`src/rtl/alu_defs.sv`:
```
`timescale 1ps/1fs
// Shared ALU definitions: datapath width and opcodes.
// Every gate-level ALU unit sizes its buses from ALU_WIDTH.
package alu_defs;

  localparam int ALU_WIDTH = 32;

  localparam logic [3:0] OP_ADD = 4'h0;
  localparam logic [3:0] OP_SUB = 4'h1;
  localparam logic [3:0] OP_AND = 4'h2;
  localparam logic [3:0] OP_OR  = 4'h3;
  localparam logic [3:0] OP_XOR = 4'h4;
  localparam logic [3:0] OP_SLL = 4'h5;
  localparam logic [3:0] OP_SRL = 4'h6;
  localparam logic [3:0] OP_SRA = 4'h7;
  localparam logic [3:0] OP_SLT = 4'h8;
  localparam logic [3:0] OP_SLTU = 4'h9;

endpackage

```
`src/rtl/xor_1.sv`:
```
`timescale 1ps/1fs
// One-bit XOR cell: r = (a & ~b) | (~a & b).
// Gate primitives keep it alongside the and_1/or_1 cells.
module xor_1 (
  output logic r,
  input  logic a,
  input  logic b
);

  logic na;
  logic nb;
  logic t0;
  logic t1;

  not u_na (na, a);
  not u_nb (nb, b);
  and u_t0 (t0, a, nb);
  and u_t1 (t1, na, b);
  or  u_r  (r, t0, t1);

endmodule

```
`src/rtl/xor_32.sv`:
```
`timescale 1ps/1fs
// Bitwise XOR unit for the ALU: combinational R and zero,
// plus a registered copy R_q with async active-high reset.
module xor_32
  import alu_defs::*;
#(
  parameter int WIDTH = ALU_WIDTH
) (
  output logic [WIDTH-1:0] R,
  input  logic [WIDTH-1:0] A,
  input  logic [WIDTH-1:0] B,
  input  logic             clk,
  input  logic             rst,
  output logic [WIDTH-1:0] R_q,
  output logic             zero
);

  // Independent cells, so an unknown input bit only spoils its own result bit.
  for (genvar i = 0; i < WIDTH; i++) begin : g_bit
    xor_1 u_bit (
      .r (R[i]),
      .a (A[i]),
      .b (B[i])
    );
  end

  assign zero = ~|R;

  // Registered result; reset clears it without waiting for a clock.
  always_ff @(posedge clk or posedge rst) begin
    if (rst) R_q <= '0;
    else     R_q <= R;
  end

endmodule

```
`config.mk`:
```
export PLATFORM = asap7
export DESIGN_NAME = xor_32
export DESIGN_NICKNAME = d
export VERILOG_FILES = /design/src/rtl/alu_defs.sv /design/src/rtl/xor_1.sv /design/src/rtl/xor_32.sv
export SDC_FILE = /design/constraint.sdc
export NUM_CORES = 1
export LEC_CHECK = 0
export ABC_AREA = 1
export BUFFER_PORTS_ARGS = -buffer_cell BUFx2_ASAP7_75t_R
export CORE_AREA = 1.2 1.2 8.5 8.7
export CORNER = WC
export CTS_CLUSTER_SIZE = 28
export DETAILED_ROUTE_END_ITERATION = 8
export DIE_AREA = 0 0 9.7 9.9
export PLACE_DENSITY = 0.89
export SLEW_MARGIN = 15
export SYNTH_ARGS = -nofsm -noshare
export SYNTH_HDL_FRONTEND = slang
export SYNTH_SLANG_ARGS = --single-unit
```
`constraint.sdc`:
```
# times in ps, capacitances in fF
create_clock -name clk -period 405 [get_ports clk]
set_input_delay 81 -clock clk [delete_from_list [all_inputs] [get_ports clk]]
set_output_delay 81 -clock clk [all_outputs]
set_load 2 [all_outputs]
```
# [Yosys cells after proc, flatten, opt, wreduce, memory -nomap -nowiden]
# Cells that the tools add are included.
[totals] wordCells=163 in_bits=66 reg_bits=32
[op_classes] n_bitwise=160 reduce_logical=2
[op_table] operator="$and A1 B1 Y1" count=64
[op_table] operator="$not A1 Y1" count=64
[op_table] operator="$or A1 B1 Y1" count=32
[op_table] operator="$reduce_or A32 Y1" count=1
[op_table] operator="$logic_not A1 Y1" count=1

# [Logic depth before layout (Yosys ltp)]
# Gate-level depths: netlist (run 1).
[depth] word_depth=5 mapped_depth=6 mapped_depth_nobuf=6

# [Hierarchy]
# A second synthesis (run 1) with hierarchy kept.
[unflattened] hier_cells=129 hier_area_um2=21.928
[by_module_without_submodules] mod="xor_32" area_each_um2=16.330 cells_per_inst=97 seq_area_each_um2=12.131 n_inst=1
[by_module_without_submodules] mod="xor_1" area_each_um2=0.175 cells_per_inst=1 seq_area_each_um2=0.000 n_inst=32

# [Least setup slack after synthesis (run 1)]
# OpenSTA, ideal clock, no wires.
[synth_timing] path_type="input -> output" start="input port B[28]" end="output port zero" path_buffers=0 stages=6 t_arrival_ps=236.9 slack_ps=87.1 path_cell_list="XOR2x2 > NOR2x2 > NAND2x2 > NOR2x1 > NAND2x1 > NOR2x1"
[synth_via] elab_chain_cells=5 word_cells_on_any_way=6
[synth_lines] item="from (decl)" line_no="xor_32.sv:11" rtl="input logic [WIDTH-1:0] B,"
[synth_lines] item="$not A1 Y1" line_no="xor_1.sv:16" rtl="not u_nb (nb, b);"
[synth_lines] item="$and A1 B1 Y1" line_no="xor_1.sv:17" rtl="and u_t0 (t0, a, nb);"
[synth_lines] item="$or A1 B1 Y1 *" line_no="xor_1.sv:19" rtl="or u_r (r, t0, t1);"
[synth_lines] item="$reduce_or A32 Y1 *" line_no="xor_32.sv:27" rtl="assign zero = ~|R;"
[synth_lines] item="$logic_not A1 Y1 *" line_no="xor_32.sv:27"
[synth_lines] item="to (decl)" line_no="xor_32.sv:15" rtl="output logic zero"
# Every way passes the cells marked *; elsewhere a longest branch is shown, timed or not.

# [Worst setup path after layout (run 1)]
[layout_timing] start="input port B[12]" end="output port zero"
# Same word-level chain as after synthesis.

==> impl_summary.txt, run 1 <==
----------------------------------------------------
[Outcome]
  Outcome ... complete, no violations

[Yosys]
  Mapped Cells ... 161
  Cell with the most instances after synthesis ... INVx1
  Library cell occupying the most area in the post-synthesis netlist ... DFFASRHQNx1
  Synth Warn # ... 1
  Portion of the post-synthesis area used by sequential elements ... 50.2%
  Yosys top cell area share ... 50.2%
  Post-Synthesis Cell Area ... 24.1 µm²
  Most frequently used flop master after synthesis ... DFFASRHQNx1
  Share of synthesized registers carrying an async set or reset ... 100%
  Number of distinct standard cells referenced by the synthesized netlist ... 9
  Flip-flop and latch count after synthesis ... 32
  Ranking of synthesized cells by area ... DFFASRHQNx1 50%, XOR2x2 21%, BUFx2 9.7%
  Top cells by count, synth ... 33 x INVx1, 32 x BUFx2, 32 x DFFASRHQNx1, 32 x XOR2x2, 17 x NOR2x1
  Synthesized area per cell ... 0.150 µm²

[Pwr]
  Leakage power summed over all cells ... about 310 nW
  Portion of total power attributed to combinational logic ... 33.5%
  Power per unit of standard cell area ... 5460 nW/µm²
  Worst-case vdd ir drop ... 1.69 mV
  Sw frac ... 30.7%
  Int Power ... 0.000133 W
  Part of the total power dissipated in sequential elements ... 37.2%
  Clock network power share ... 29.4%
  Sw Pwr ... 0.0000590 W

[Detailed routing]
  Final antenna-violating net count ... 0
  Total detailed-routing wirelength ... 561 µm
  Routed wirelength normalized by instance count ... 1.59 µm
  Final routed DRC violation total ... 0
  Vias per cell ... 4.76
  Total via count after detailed routing ... 1674
  Iteration-0 DRC count of the detailed router ... 7
  Detailed-routing iteration count for the pre-antenna-repair pass ... 3

[Floorplanning]
  Site Rows ... 27
  Die Outline Area ... 96.0 µm²
  Boundary pin count ... approximately 130
  Width of the chip ... 9.70 µm
  Area of the core region ... 52.8 µm²
  Starting density of the core ... 45.8%
  Overall die height ... roughly 9.9 µm

[Run]
  # Max-Cap Violations ... 0

[STA]
  Worst relative slew slack ... 34.1%
  Post-route setup slack ... approximately 23 ps
  Unrepaired setup endpoints after global routing ... false
  Number of hold-slack violations in the final timing report ... 0
  Final Setup Violations ... 0
  Worst-Margin Slew ... 211 ps
  Worst hold slack ... 37.1 ps
  Top achievable clock speed ... approximately 2.6 GHz
  Tcrit/Tclk final ... 94.2%
  Min Clock Period, post-route ... 382 ps
  Final TNS setup ... 0 ps
  Number of pins with negative max-slew slack in the final report ... 0

[Place]
  Final GP Congestion ... around 0.51
  Half-perimeter wire length after detailed placement ... 506 µm
  Port Buf Inserts ... 130
  Placed standard-cell area ... 34.2 µm²
  Worst setup timing slack at the placement stage ... 19.8 ps

[Finish]
  Post-layout instance area ... 35.2 µm²
  Largest registers ... R_q x32
  Register ranked first by flip-flop count ... R_q
  Flip-flop count of the largest register, all copies and words added ... 32
  ANT cells ... 0
  Fin nets ... 363
  P&R area growth vs syn ... 45.7%
  Utilization after layout ... 66.7%
  Fraction of layout cells with a size suffix above 1 ... 59.4%

[Clocking]
  Largest buffer count on any clock path ... 2
  CTS resizes ... 0
  TritonCTS clock tree ... done
  Setup fix buffers added after clock tree synthesis ... 0
  Clk sinks ... 32
  Clock-pin slew of the registers on the worst-case setup and hold paths ... between 40 and 50 ps
  Cts-stage hold buffer count ... 0
  Number of H-tree levels ... 2
  Clock root buffer ... BUFx2
  CTS Buf Count ... 5

[Worst setup path]
  Critical setup path kind ... in2out
  Max FO, Critical Path ... 3
  Req. time, crit path ... 324 ps
  Arrival time of the worst setup path ... 301 ps
  Category of the worst setup path launch point ... primary input
  Nature of the critical path endpoint ... output port

[GRT]
  Maximum number of pins on one net before global-route repair ... 33
  Total global-route track usage ... under 10%
  Global-route wire length before repair ... 870 µm
  Sum of overflow across all layers after global routing ... 0
  Via count of the first global-routing pass ... 1872

[Hold path]
  Path class of the lowest-slack min-delay path ... in2reg

----------------------------------------------------
## through the flow
stage / total power (W) / std cells
after floorplan: 0.000116 / 192
after global routing: 0.000199 / 352
after global placement: 0.000137 / 344
after CTS: 0.000193 / 352
after detailed placement: 0.000138 / 344
final: 0.000192 / 352
## path summary, 6_finish.rpt
check	endpoint	from	slack, ps	cells after the start
worst min-delay path	R_q[1]	A[1]	37	2
min in group asynchronous	R_q[25]	rst	49	2
max in group asynchronous	R_q[22]	rst	301	2
worst max-delay path	zero	B[12]	23	8
## cell type report
cell class | instances | area, µm²
fill | 278 | 17.6
timing repair buffer | 130 | 9.48
sequential | 32 | 12.1
inverter | 33 | 1.46
tie | 32 | 1.40
clock buffer | 8 | 0.948
tap | 54 | 1.57
multi-input combinational | 63 | 8.19
## worst max-delay path: stages
cell,delay [ps]
BUFx2,25
XOR2x2,58
NOR2x2,22
NAND2x2,19
NOR2x1,18
NAND2x1,24
NOR2x1,17
BUFx2,35
## cell families after synthesis
family / after synthesis / share of synthesized area [%]
buffers and inverters: 65 / 15.6
AND/OR/NAND/NOR: 31 / 12.7
XOR/XNOR: 32 / 21.3
other: 1 / 0.181
flip-flops: 32 / 50.2
## layer usage
layer / vias up / GRT usage, % / wire length [µm]
M3: 150 / 15.6 / 280
M5: 0 / 6.50 / 86
M6: 0 / 0 / 0
M4: 90 / 4.07 / 55
M1: 656 / - / -
M2: 778 / 10.0 / 138
M7: - / 0 / 0
## cell usage in the layout, fill, tap and decap left out
master and instances:
BUFx8 1, TIEHIx1 32, NOR2x2 4, INVx1 32, DFFASRHQNx1 32, NAND2x2 2
NAND2x1 8, BUFx2 135, XOR2x2 32, BUFx10 2, NOR2x1 17, INVx2 1
## power by group through the flow
| stage | Clock [W] | Combinational, W | Sequential, W |
|---|---|---|---|
| after CTS | 0.0000568 | 0.0000650 | 0.0000714 |
| after detailed placement | 0 | 0.0000649 | 0.0000732 |
| after global routing | 0.0000591 | 0.0000678 | 0.0000717 |
| final | 0.0000564 | 0.0000642 | 0.0000714 |
| after global placement | 0 | 0.0000641 | 0.0000729 |
| after floorplan | 0 | 0.0000433 | 0.0000728 |
(Power assumes the default switching activity.)
==> run 2, diff against run 1 <==
--- a/config.mk
+++ b/config.mk
@@ -11,2 +11,3 @@
 export CORNER = WC
+export CTS_BUF_LIST = BUFx8_ASAP7_75t_R BUFx16f_ASAP7_75t_R
 export CTS_CLUSTER_SIZE = 28
==> constraint.sdc (replaced) <==
# times in ps, capacitances in fF
create_clock -name clk -period 405 [get_ports clk]
set_input_delay 121.5 -clock clk [delete_from_list [all_inputs] [get_ports clk]]
set_output_delay 121.5 -clock clk [all_outputs]
set_load 2 [all_outputs]
==> run 2 against run 1 <==
  * The flow now finishes with violations (negative setup slack)
  * Total power is 10% higher
  * Critical endpoint unchanged
  * Die area stayed put
  * Sequential power is 0.7% higher
  * Cell count is 9.4% higher
  * Largest cell class is now buffers
  * Utilization is 6.9 points higher
  * Critical path depth stayed put
  * Critical path type unchanged
  * Wire length is 3.6% higher
==> impl_summary.txt, run 2 (same netlist as run 1, synthesis figures left out) <==
----------------------------------------------------
[Worst setup path]
  Category of the worst setup path launch point ... primary input (unchanged)
  Timing startpoint of the critical path ... B[18] (was B[12])
  Crit path top cell by count ... NOR2x1
  Max FO, Critical Path ... 2 (was 3)
  Arrival time of the worst setup path ... 334 ps (was 301 ps)
  Nature of the critical path endpoint ... output port (unchanged)
  Highest cell delay on the worst timing path ... 54 ps (was 58 ps)
  Crit path to ... zero (unchanged)
  Cell with the largest stage delay on the worst path ... XOR2x2 (unchanged)
  Cells traversed along the worst timing path ... BUFx2, XOR2x2, NOR2x2, NAND2x2, NOR2x1, NAND2x1, NOR2x1, BUFx3 (was BUFx2, XOR2x2, NOR2x2, NAND2x2, NOR2x1, NAND2x1, NOR2x1, BUFx2)
  Req. time, crit path ... 284 ps (was 324 ps)
  Critical setup path kind ... in2out (unchanged)

[Clocking]
  Cts-stage hold buffer count ... 0 (unchanged)
  CTS Buf Count ... 5 (unchanged)
  Clock-pin slew of the registers on the worst-case setup and hold paths ... 20 ps (was 48 ps)
  TritonCTS clock tree ... done (unchanged)
  Number of H-tree levels ... 2 (unchanged)
  Clock root buffer ... BUFx8 (was BUFx2)
  Clk sinks ... 32 (unchanged)
  Largest buffer count on any clock path ... 2 (unchanged)

[GRT]
  Via count of the first global-routing pass ... 1981 (was 1872)
  Sum of overflow across all layers after global routing ... 0 (unchanged)
  Total global-route track usage ... 7.49% (was 7.31%)
  Global-route wire length before repair ... 902 µm (was 870 µm)
  Maximum number of pins on one net before global-route repair ... 33 (unchanged)

[Finish]
  Flip-flop count of the largest register, all copies and words added ... 32 (unchanged)
  # fillers ... 285 (was 278)
  P&R area growth vs syn ... 60.8% (was 45.7%)
  Fraction of layout cells with a size suffix above 1 ... 63.4% (was 59.4%)
  ANT cells ... 0 (unchanged)
  Storage cell area ... 12.1 µm² (unchanged)
  Multi-input gate area ... 8.19 µm² (unchanged)
  Register ranked first by flip-flop count ... R_q (unchanged)
  Largest registers ... R_q x32 (unchanged)
  Most used cells in the layout excluding fill and tap cells ... 141 x BUFx2, 32 x DFFASRHQNx1, 32 x TIEHIx1, 32 x INVx1, 32 x XOR2x2 (was 135 x BUFx2, 32 x DFFASRHQNx1, 32 x TIEHIx1, 32 x INVx1, 32 x XOR2x2)
  Fin nets ... 396 (was 363)
  Utilization after layout ... 73.6% (was 66.7%)
  Most frequent standard cell in the layout excluding fill and tap cells ... BUFx2 (unchanged)

[Floorplanning]
  Area of the core region ... 52.8 µm² (unchanged)
  Die Outline Area ... 96.0 µm² (unchanged)
  Width of the chip ... 9.70 µm (unchanged)
  Site Rows ... 27 (unchanged)
  Overall die height ... 9.90 µm (unchanged)
  Boundary pin count ... 131 (unchanged)
  Starting density of the core ... 45.8% (unchanged)

[Pwr]
  Clock network power share ... 30.5% (was 29.4%)
  Int Power ... 0.000150 W (was 0.000133 W)
  Portion of total power attributed to combinational logic ... 35.6% (was 33.5%)
  Part of the total power dissipated in sequential elements ... 34.0% (was 37.2%)
  Leakage power summed over all cells ... 377 nW (was 313 nW)
  Worst-case vdd ir drop ... 2.14 mV (was 1.69 mV)
  Sw Pwr ... 0.0000614 W (was 0.0000590 W)
  Sw frac ... 29.0% (was 30.7%)
  Power per unit of standard cell area ... 5450 nW/µm² (was 5460 nW/µm²)

[Place]
  Final GP Congestion ... 0.513 (was 0.507)
  Worst setup timing slack at the placement stage ... -56.9 ps (was 19.8 ps)
  Half-perimeter wire length after detailed placement ... 526 µm (was 506 µm)
  Port Buf Inserts ... 130 (unchanged)

[Outcome]
  Outcome ... complete, but fails checks (was complete, no violations)
  Failing checks ... negative setup slack

[Run]
  # Max-Cap Violations ... 0 (unchanged)

[STA]
  Worst relative slew slack ... 34.9% (was 34.1%)
  Final Setup Violations ... 1 (was 0)
  Worst hold slack ... 108 ps (was 37.1 ps)
  Post-route setup slack ... -50.3 ps (was 23.5 ps)
  Tcrit/Tclk final ... 112% (was 94.2%)
  Final TNS setup ... -50.3 ps (was 0 ps)
  Top achievable clock speed ... 2.20 GHz (was 2.62 GHz)
  Unrepaired setup endpoints after global routing ... true (was false)
  Min Clock Period, post-route ... 455 ps (was 382 ps)
  Number of hold-slack violations in the final timing report ... 0 (unchanged)
  Number of pins with negative max-slew slack in the final report ... 0 (unchanged)
  Worst-Margin Slew ... 208 ps (was 211 ps)

[Detailed routing]
  Total detailed-routing wirelength ... 581 µm (was 561 µm)
  Routed M2 length ... 135 µm (was 138 µm)
  Iteration-0 DRC count of the detailed router ... 5 (was 7)
  Vias per cell ... 4.83 (was 4.76)
  WL M4 ... 63 µm (was 55 µm)
  Total via count after detailed routing ... 1859 (was 1674)
  Final routed DRC violation total ... 0 (unchanged)
  Detailed-routing iteration count for the pre-antenna-repair pass ... 3 (unchanged)
  Routed wirelength normalized by instance count ... 1.51 µm (was 1.59 µm)
  M3 routed wirelength ... 298 µm (was 280 µm)
  Final antenna-violating net count ... 0 (unchanged)

[Hold path]
  Path class of the lowest-slack min-delay path ... in2async (was in2reg)

----------------------------------------------------
## run 2: changes by cell type in the layout (fill, tap and decap cells not counted)
cell and change:
BUFx10 -2, BUFx12f +2, BUFx2 +6, BUFx3 +14, BUFx6f +6, BUFx8 +5
INVx2 +2
## run 2: per-stage QoR
stage	total power, W	std cells	instance area (µm²)
CTS	0.000212	385	38.3
finish	0.000212	385	38.8
floorplan	0.000116	192	25.5
global placement	0.000145	376	36.6
detailed placement	0.000146	376	36.6
global route	0.000219	385	38.8
## run 2: per-layer routing
| metal | up-vias | global-route usage, % | share of wire (%) |
|---|---|---|---|
| M3 | 164 | 16.5 | 51 |
| M4 | 91 | 4.07 | 11 |
| M1 | 722 | - | - |
| M6 | 0 | 0 | 0 |
| M5 | 0 | 6.37 | 14 |
| M2 | 882 | 9.98 | 23 |
| M7 | - | 0 | 0 |
## run 2: area by class of cell
cell class | count | share of cell area, %
clock buffer | 6 | 2.70
tap | 54 | 4.06
timing repair buffer | 163 | 33.2
clock inverter | 2 | 0.300
inverter | 33 | 3.76
sequential | 32 | 31.2
multi-input combinational | 63 | 21.1
tie | 32 | 3.60
## run 2: repair_timing
item                       4_1_cts  5_1_grt
setup endpoints to repair        1        2
gates resized for setup         21       19
setup buffers                    1        0
pin swaps                       18       18
## run 2: worst min-delay path by stage
| stage | start | end | slack (ps) |
|---|---|---|---|
| final | rst | R_q[25] | 108 |
| after detailed placement | rst | R_q[24] | 184 |
| after global routing | B[7] | R_q[7] | 117 |
| after CTS | rst | R_q[24] | 112 |
| after floorplan | A[11] | R_q[11] | 143 |
| after global placement | rst | R_q[31] | 182 |
## run 2: power by group through the flow
| stage | Sequential (W) | Combinational (W) | Clock (W) |
|---|---|---|---|
| floorplan | 0.0000728 | 0.0000433 | 0 |
| global placement | 0.0000729 | 0.0000722 | 0 |
| detailed placement | 0.0000731 | 0.0000730 | 0 |
| CTS | 0.0000719 | 0.0000747 | 0.0000652 |
| global route | 0.0000723 | 0.0000792 | 0.0000676 |
| finish | 0.0000719 | 0.0000752 | 0.0000645 |
## run 2: worst max-delay path: cells and delay by family
family	cells	cell delay (ps)
buffers and inverters	2	56
xor gates and xnor gates	1	54
and+or+nand+nor	5	101
==> run 3, diff against run 2 <==
CORE_AREA = 1.2 1.2 10.3 10.5   (was 1.2 1.2 8.5 8.7)
DIE_AREA = 0 0 11.5 11.7   (was 0 0 9.7 9.9)
PLACE_DENSITY = 0.64   (was 0.89)
==> run 3 against run 2 <==
  * The flow still finishes with violations (negative setup slack)
  * Sequential share of layout area fell by 0.61 points
  * Die area rose by 40%
  * Critical endpoint unchanged
  * Maximum frequency rose by 0.14%
  * Global-route usage fell by 2.3 points
  * Worst hold slack improved by 2.4 ps
  * First-iteration DRC count rose by 20%
  * Largest power group unchanged
  * Wire length fell by 3.1%
  * Count of clock-buffer cells in the layout did not move
  * Sequential power barely moved
  * Cell count rose by 2.9%
  * Setup slack improved by 0.62 ps
==> impl_summary.txt, run 3 (same netlist as run 1, synthesis figures left out) <==
----------------------------------------------------
[Outcome]
  Outcome ... complete, but fails checks (unchanged)
  Failing checks ... negative setup slack (unchanged)

[Floorplanning]
  Starting density of the core ... 30.0% (was 45.8%)
  Site Rows ... 33 (was 27)
  Overall die height ... 11.7 µm (was 9.90 µm)
  Boundary pin count ... 131 (unchanged)
  Area of the core region ... 80.4 µm² (was 52.8 µm²)
  Width of the chip ... 11.5 µm (was 9.70 µm)
  Die Outline Area ... 135 µm² (was 96.0 µm²)

[Place]
  Worst setup timing slack at the placement stage ... -62.0 ps (was -56.9 ps)
  Half-perimeter wire length after detailed placement ... 505 µm (was 526 µm)
  Placed Cells ... 388 (was 376)
  Port Buf Inserts ... 130 (unchanged)
  Final GP Congestion ... 0.516 (was 0.513)

[Finish]
  Utilization after layout ... 49.3% (was 73.6%)
  Fin nets ... 395 (was 396)
  ANT cells ... 0 (unchanged)
  Multi-input gate area ... 8.19 µm² (unchanged)
  Most frequent standard cell in the layout excluding fill and tap cells ... BUFx2 (unchanged)
  Most used cells in the layout excluding fill and tap cells ... 134 x BUFx2, 34 x INVx1, 32 x DFFASRHQNx1, 32 x TIEHIx1, 32 x XOR2x2 (was 141 x BUFx2, 32 x DFFASRHQNx1, 32 x TIEHIx1, 32 x INVx1, 32 x XOR2x2)
  # fillers ... 417 (was 285)
  Flip-flop count of the largest register, all copies and words added ... 32 (unchanged)
  Largest registers ... R_q x32 (unchanged)
  P&R area growth vs syn ... 64.0% (was 60.8%)
  Cell Count, Final, Fillers Out ... 396 (was 385)
  Storage cell area ... 12.1 µm² (unchanged)
  Register ranked first by flip-flop count ... R_q (unchanged)
  Fraction of layout cells with a size suffix above 1 ... 62.7% (was 63.4%)

[Detailed routing]
  Routed M2 length ... 158 µm (was 135 µm)
  Final antenna-violating net count ... 0 (unchanged)
  Detailed-routing iteration count for the pre-antenna-repair pass ... 2 (was 3)
  WL M4 ... 84 µm (was 63 µm)
  Max layer used ... M5 (unchanged)
  Iteration-0 DRC count of the detailed router ... 6 (was 5)
  Routed wirelength normalized by instance count ... 1.42 µm (was 1.51 µm)
  Total via count after detailed routing ... 1762 (was 1859)
  Final routed DRC violation total ... 0 (unchanged)
  Vias per cell ... 4.45 (was 4.83)
  Total detailed-routing wirelength ... 563 µm (was 581 µm)
  M3 routed wirelength ... 250 µm (was 298 µm)

[Clocking]
  Clock-pin slew of the registers on the worst-case setup and hold paths ... 20 ps (about the same)
  CTS Buf Count ... 5 (unchanged)
  Clk sinks ... 32 (unchanged)
  Cts-stage hold buffer count ... 0 (unchanged)
  Largest buffer count on any clock path ... 2 (unchanged)
  Clock root buffer ... BUFx8 (unchanged)
  Number of H-tree levels ... 2 (unchanged)
  TritonCTS clock tree ... done (unchanged)

[Worst setup path]
  Cells traversed along the worst timing path ... BUFx3, XOR2x2, NOR2x1, NAND2x1, NOR2x1, NAND2x1, NOR2x1, BUFx3 (was BUFx2, XOR2x2, NOR2x2, NAND2x2, NOR2x1, NAND2x1, NOR2x1, BUFx3)
  Max FO, Critical Path ... 2 (unchanged)
  Nature of the critical path endpoint ... output port (unchanged)
  Crit path top cell by count ... NOR2x1 (unchanged)
  Category of the worst setup path launch point ... primary input (unchanged)
  Cell with the largest stage delay on the worst path ... XOR2x2 (unchanged)
  Highest cell delay on the worst timing path ... 51 ps (was 54 ps)
  Req. time, crit path ... 284 ps (about the same)
  Arrival time of the worst setup path ... 333 ps (was 334 ps)
  Critical setup path kind ... in2out (unchanged)

[Pwr]
  Int Power ... 0.000150 W (about the same)
  Power per unit of standard cell area ... 5340 nW/µm² (was 5450 nW/µm²)
  Part of the total power dissipated in sequential elements ... 34.0% (about the same)
  Clock network power share ... 30.3% (was 30.5%)
  Portion of total power attributed to combinational logic ... 35.7% (was 35.6%)
  Sw Pwr ... 0.0000607 W (was 0.0000614 W)
  Leakage power summed over all cells ... 388 nW (was 377 nW)
  Worst-case vdd ir drop ... 1.93 mV (was 2.14 mV)
  Sw frac ... 28.7% (was 29.0%)

[STA]
  Final TNS setup ... -49.6 ps (was -50.3 ps)
  Unrepaired setup endpoints after global routing ... true (unchanged)
  Top achievable clock speed ... 2.20 GHz (about the same)
  Number of pins with negative max-slew slack in the final report ... 0 (unchanged)
  Worst relative slew slack ... 34.5% (was 34.9%)
  Worst hold slack ... 111 ps (was 108 ps)
  Worst-Margin Slew ... 210 ps (was 208 ps)
  Tcrit/Tclk final ... 112% (about the same)
  Min Clock Period, post-route ... 455 ps (about the same)
  Number of hold-slack violations in the final timing report ... 0 (unchanged)
  Final Setup Violations ... 1 (unchanged)
  Post-route setup slack ... -49.6 ps (was -50.3 ps)

[GRT]
  Sum of overflow across all layers after global routing ... 0 (unchanged)
  Global-route wire length before repair ... 891 µm (was 902 µm)
  Via count of the first global-routing pass ... 1943 (was 1981)
  Maximum number of pins on one net before global-route repair ... 33 (unchanged)
  Total global-route track usage ... 5.17% (was 7.49%)

[Run]
  # Max-Cap Violations ... 0 (unchanged)

[Hold path]
  Path class of the lowest-slack min-delay path ... in2async (unchanged)

----------------------------------------------------
## run 3: cell types whose count changed in the layout (fill, tap and decap cells not counted)
cell / previous run / this run
BUFx2: 141 / 134
BUFx6f: 6 / 12
BUFx3: 14 / 11
BUFx4f: 0 / 3
INVx1: 32 / 34
INVx2: 3 / 1
## run 3: final timing paths
path | startpoint | end | cells after the start
max | A[31] | zero | 8
min | rst | R_q[19] | 2
max in group asynchronous | rst | R_q[17] | 2
min in group clk | A[1] | R_q[1] | 3
## run 3: area by class of cell
class / instances / share of cell area [%]
well taps: 66 / 4.86
inverters: 33 / 3.68
repair buffers: 162 / 33.7
flip-flops and latches: 32 / 30.6
multi-input cells: 63 / 20.7
tie cells: 32 / 3.53
clock inverters: 2 / 0.221
clock buffers: 6 / 2.65
## run 3: routing by layer
layer  vias to the layer above  GRT usage [%]
M7                           -              0
M6                           0              0
M3                         150           10.1
M1                         720              -
M2                         815           8.32
M4                          77           3.66
M5                           0           3.68
## run 3: through the flow
step	power (W)	area [µm²]
detailed placement	0.000146	36.9
CTS	0.000214	39.6
global placement	0.000146	36.9
floorplan	0.000116	25.5
global route	0.000219	39.6
finish	0.000211	39.6
## run 3: repair_timing
action,in CTS,in global routing
endpoints found under the setup margin,1,1
pin swaps,26,13
gates resized for setup,58,3
setup buffers,0,0
## run 3: worst max-delay path, delay by kind of cell
family	cells	cell delay, ps
AND/OR/NAND/NOR	5	106
buffers and inverters	2	54
XOR/XNOR	1	51
## run 3: power by group through the flow
stage	combinational [W]	clock, W	sequential, W
after global routing	0.0000796	0.0000673	0.0000721
after detailed placement	0.0000729	0	0.0000731
after CTS	0.0000765	0.0000653	0.0000719
final	0.0000756	0.0000641	0.0000718
after floorplan	0.0000433	0	0.0000728
after global placement	0.0000727	0	0.0000730
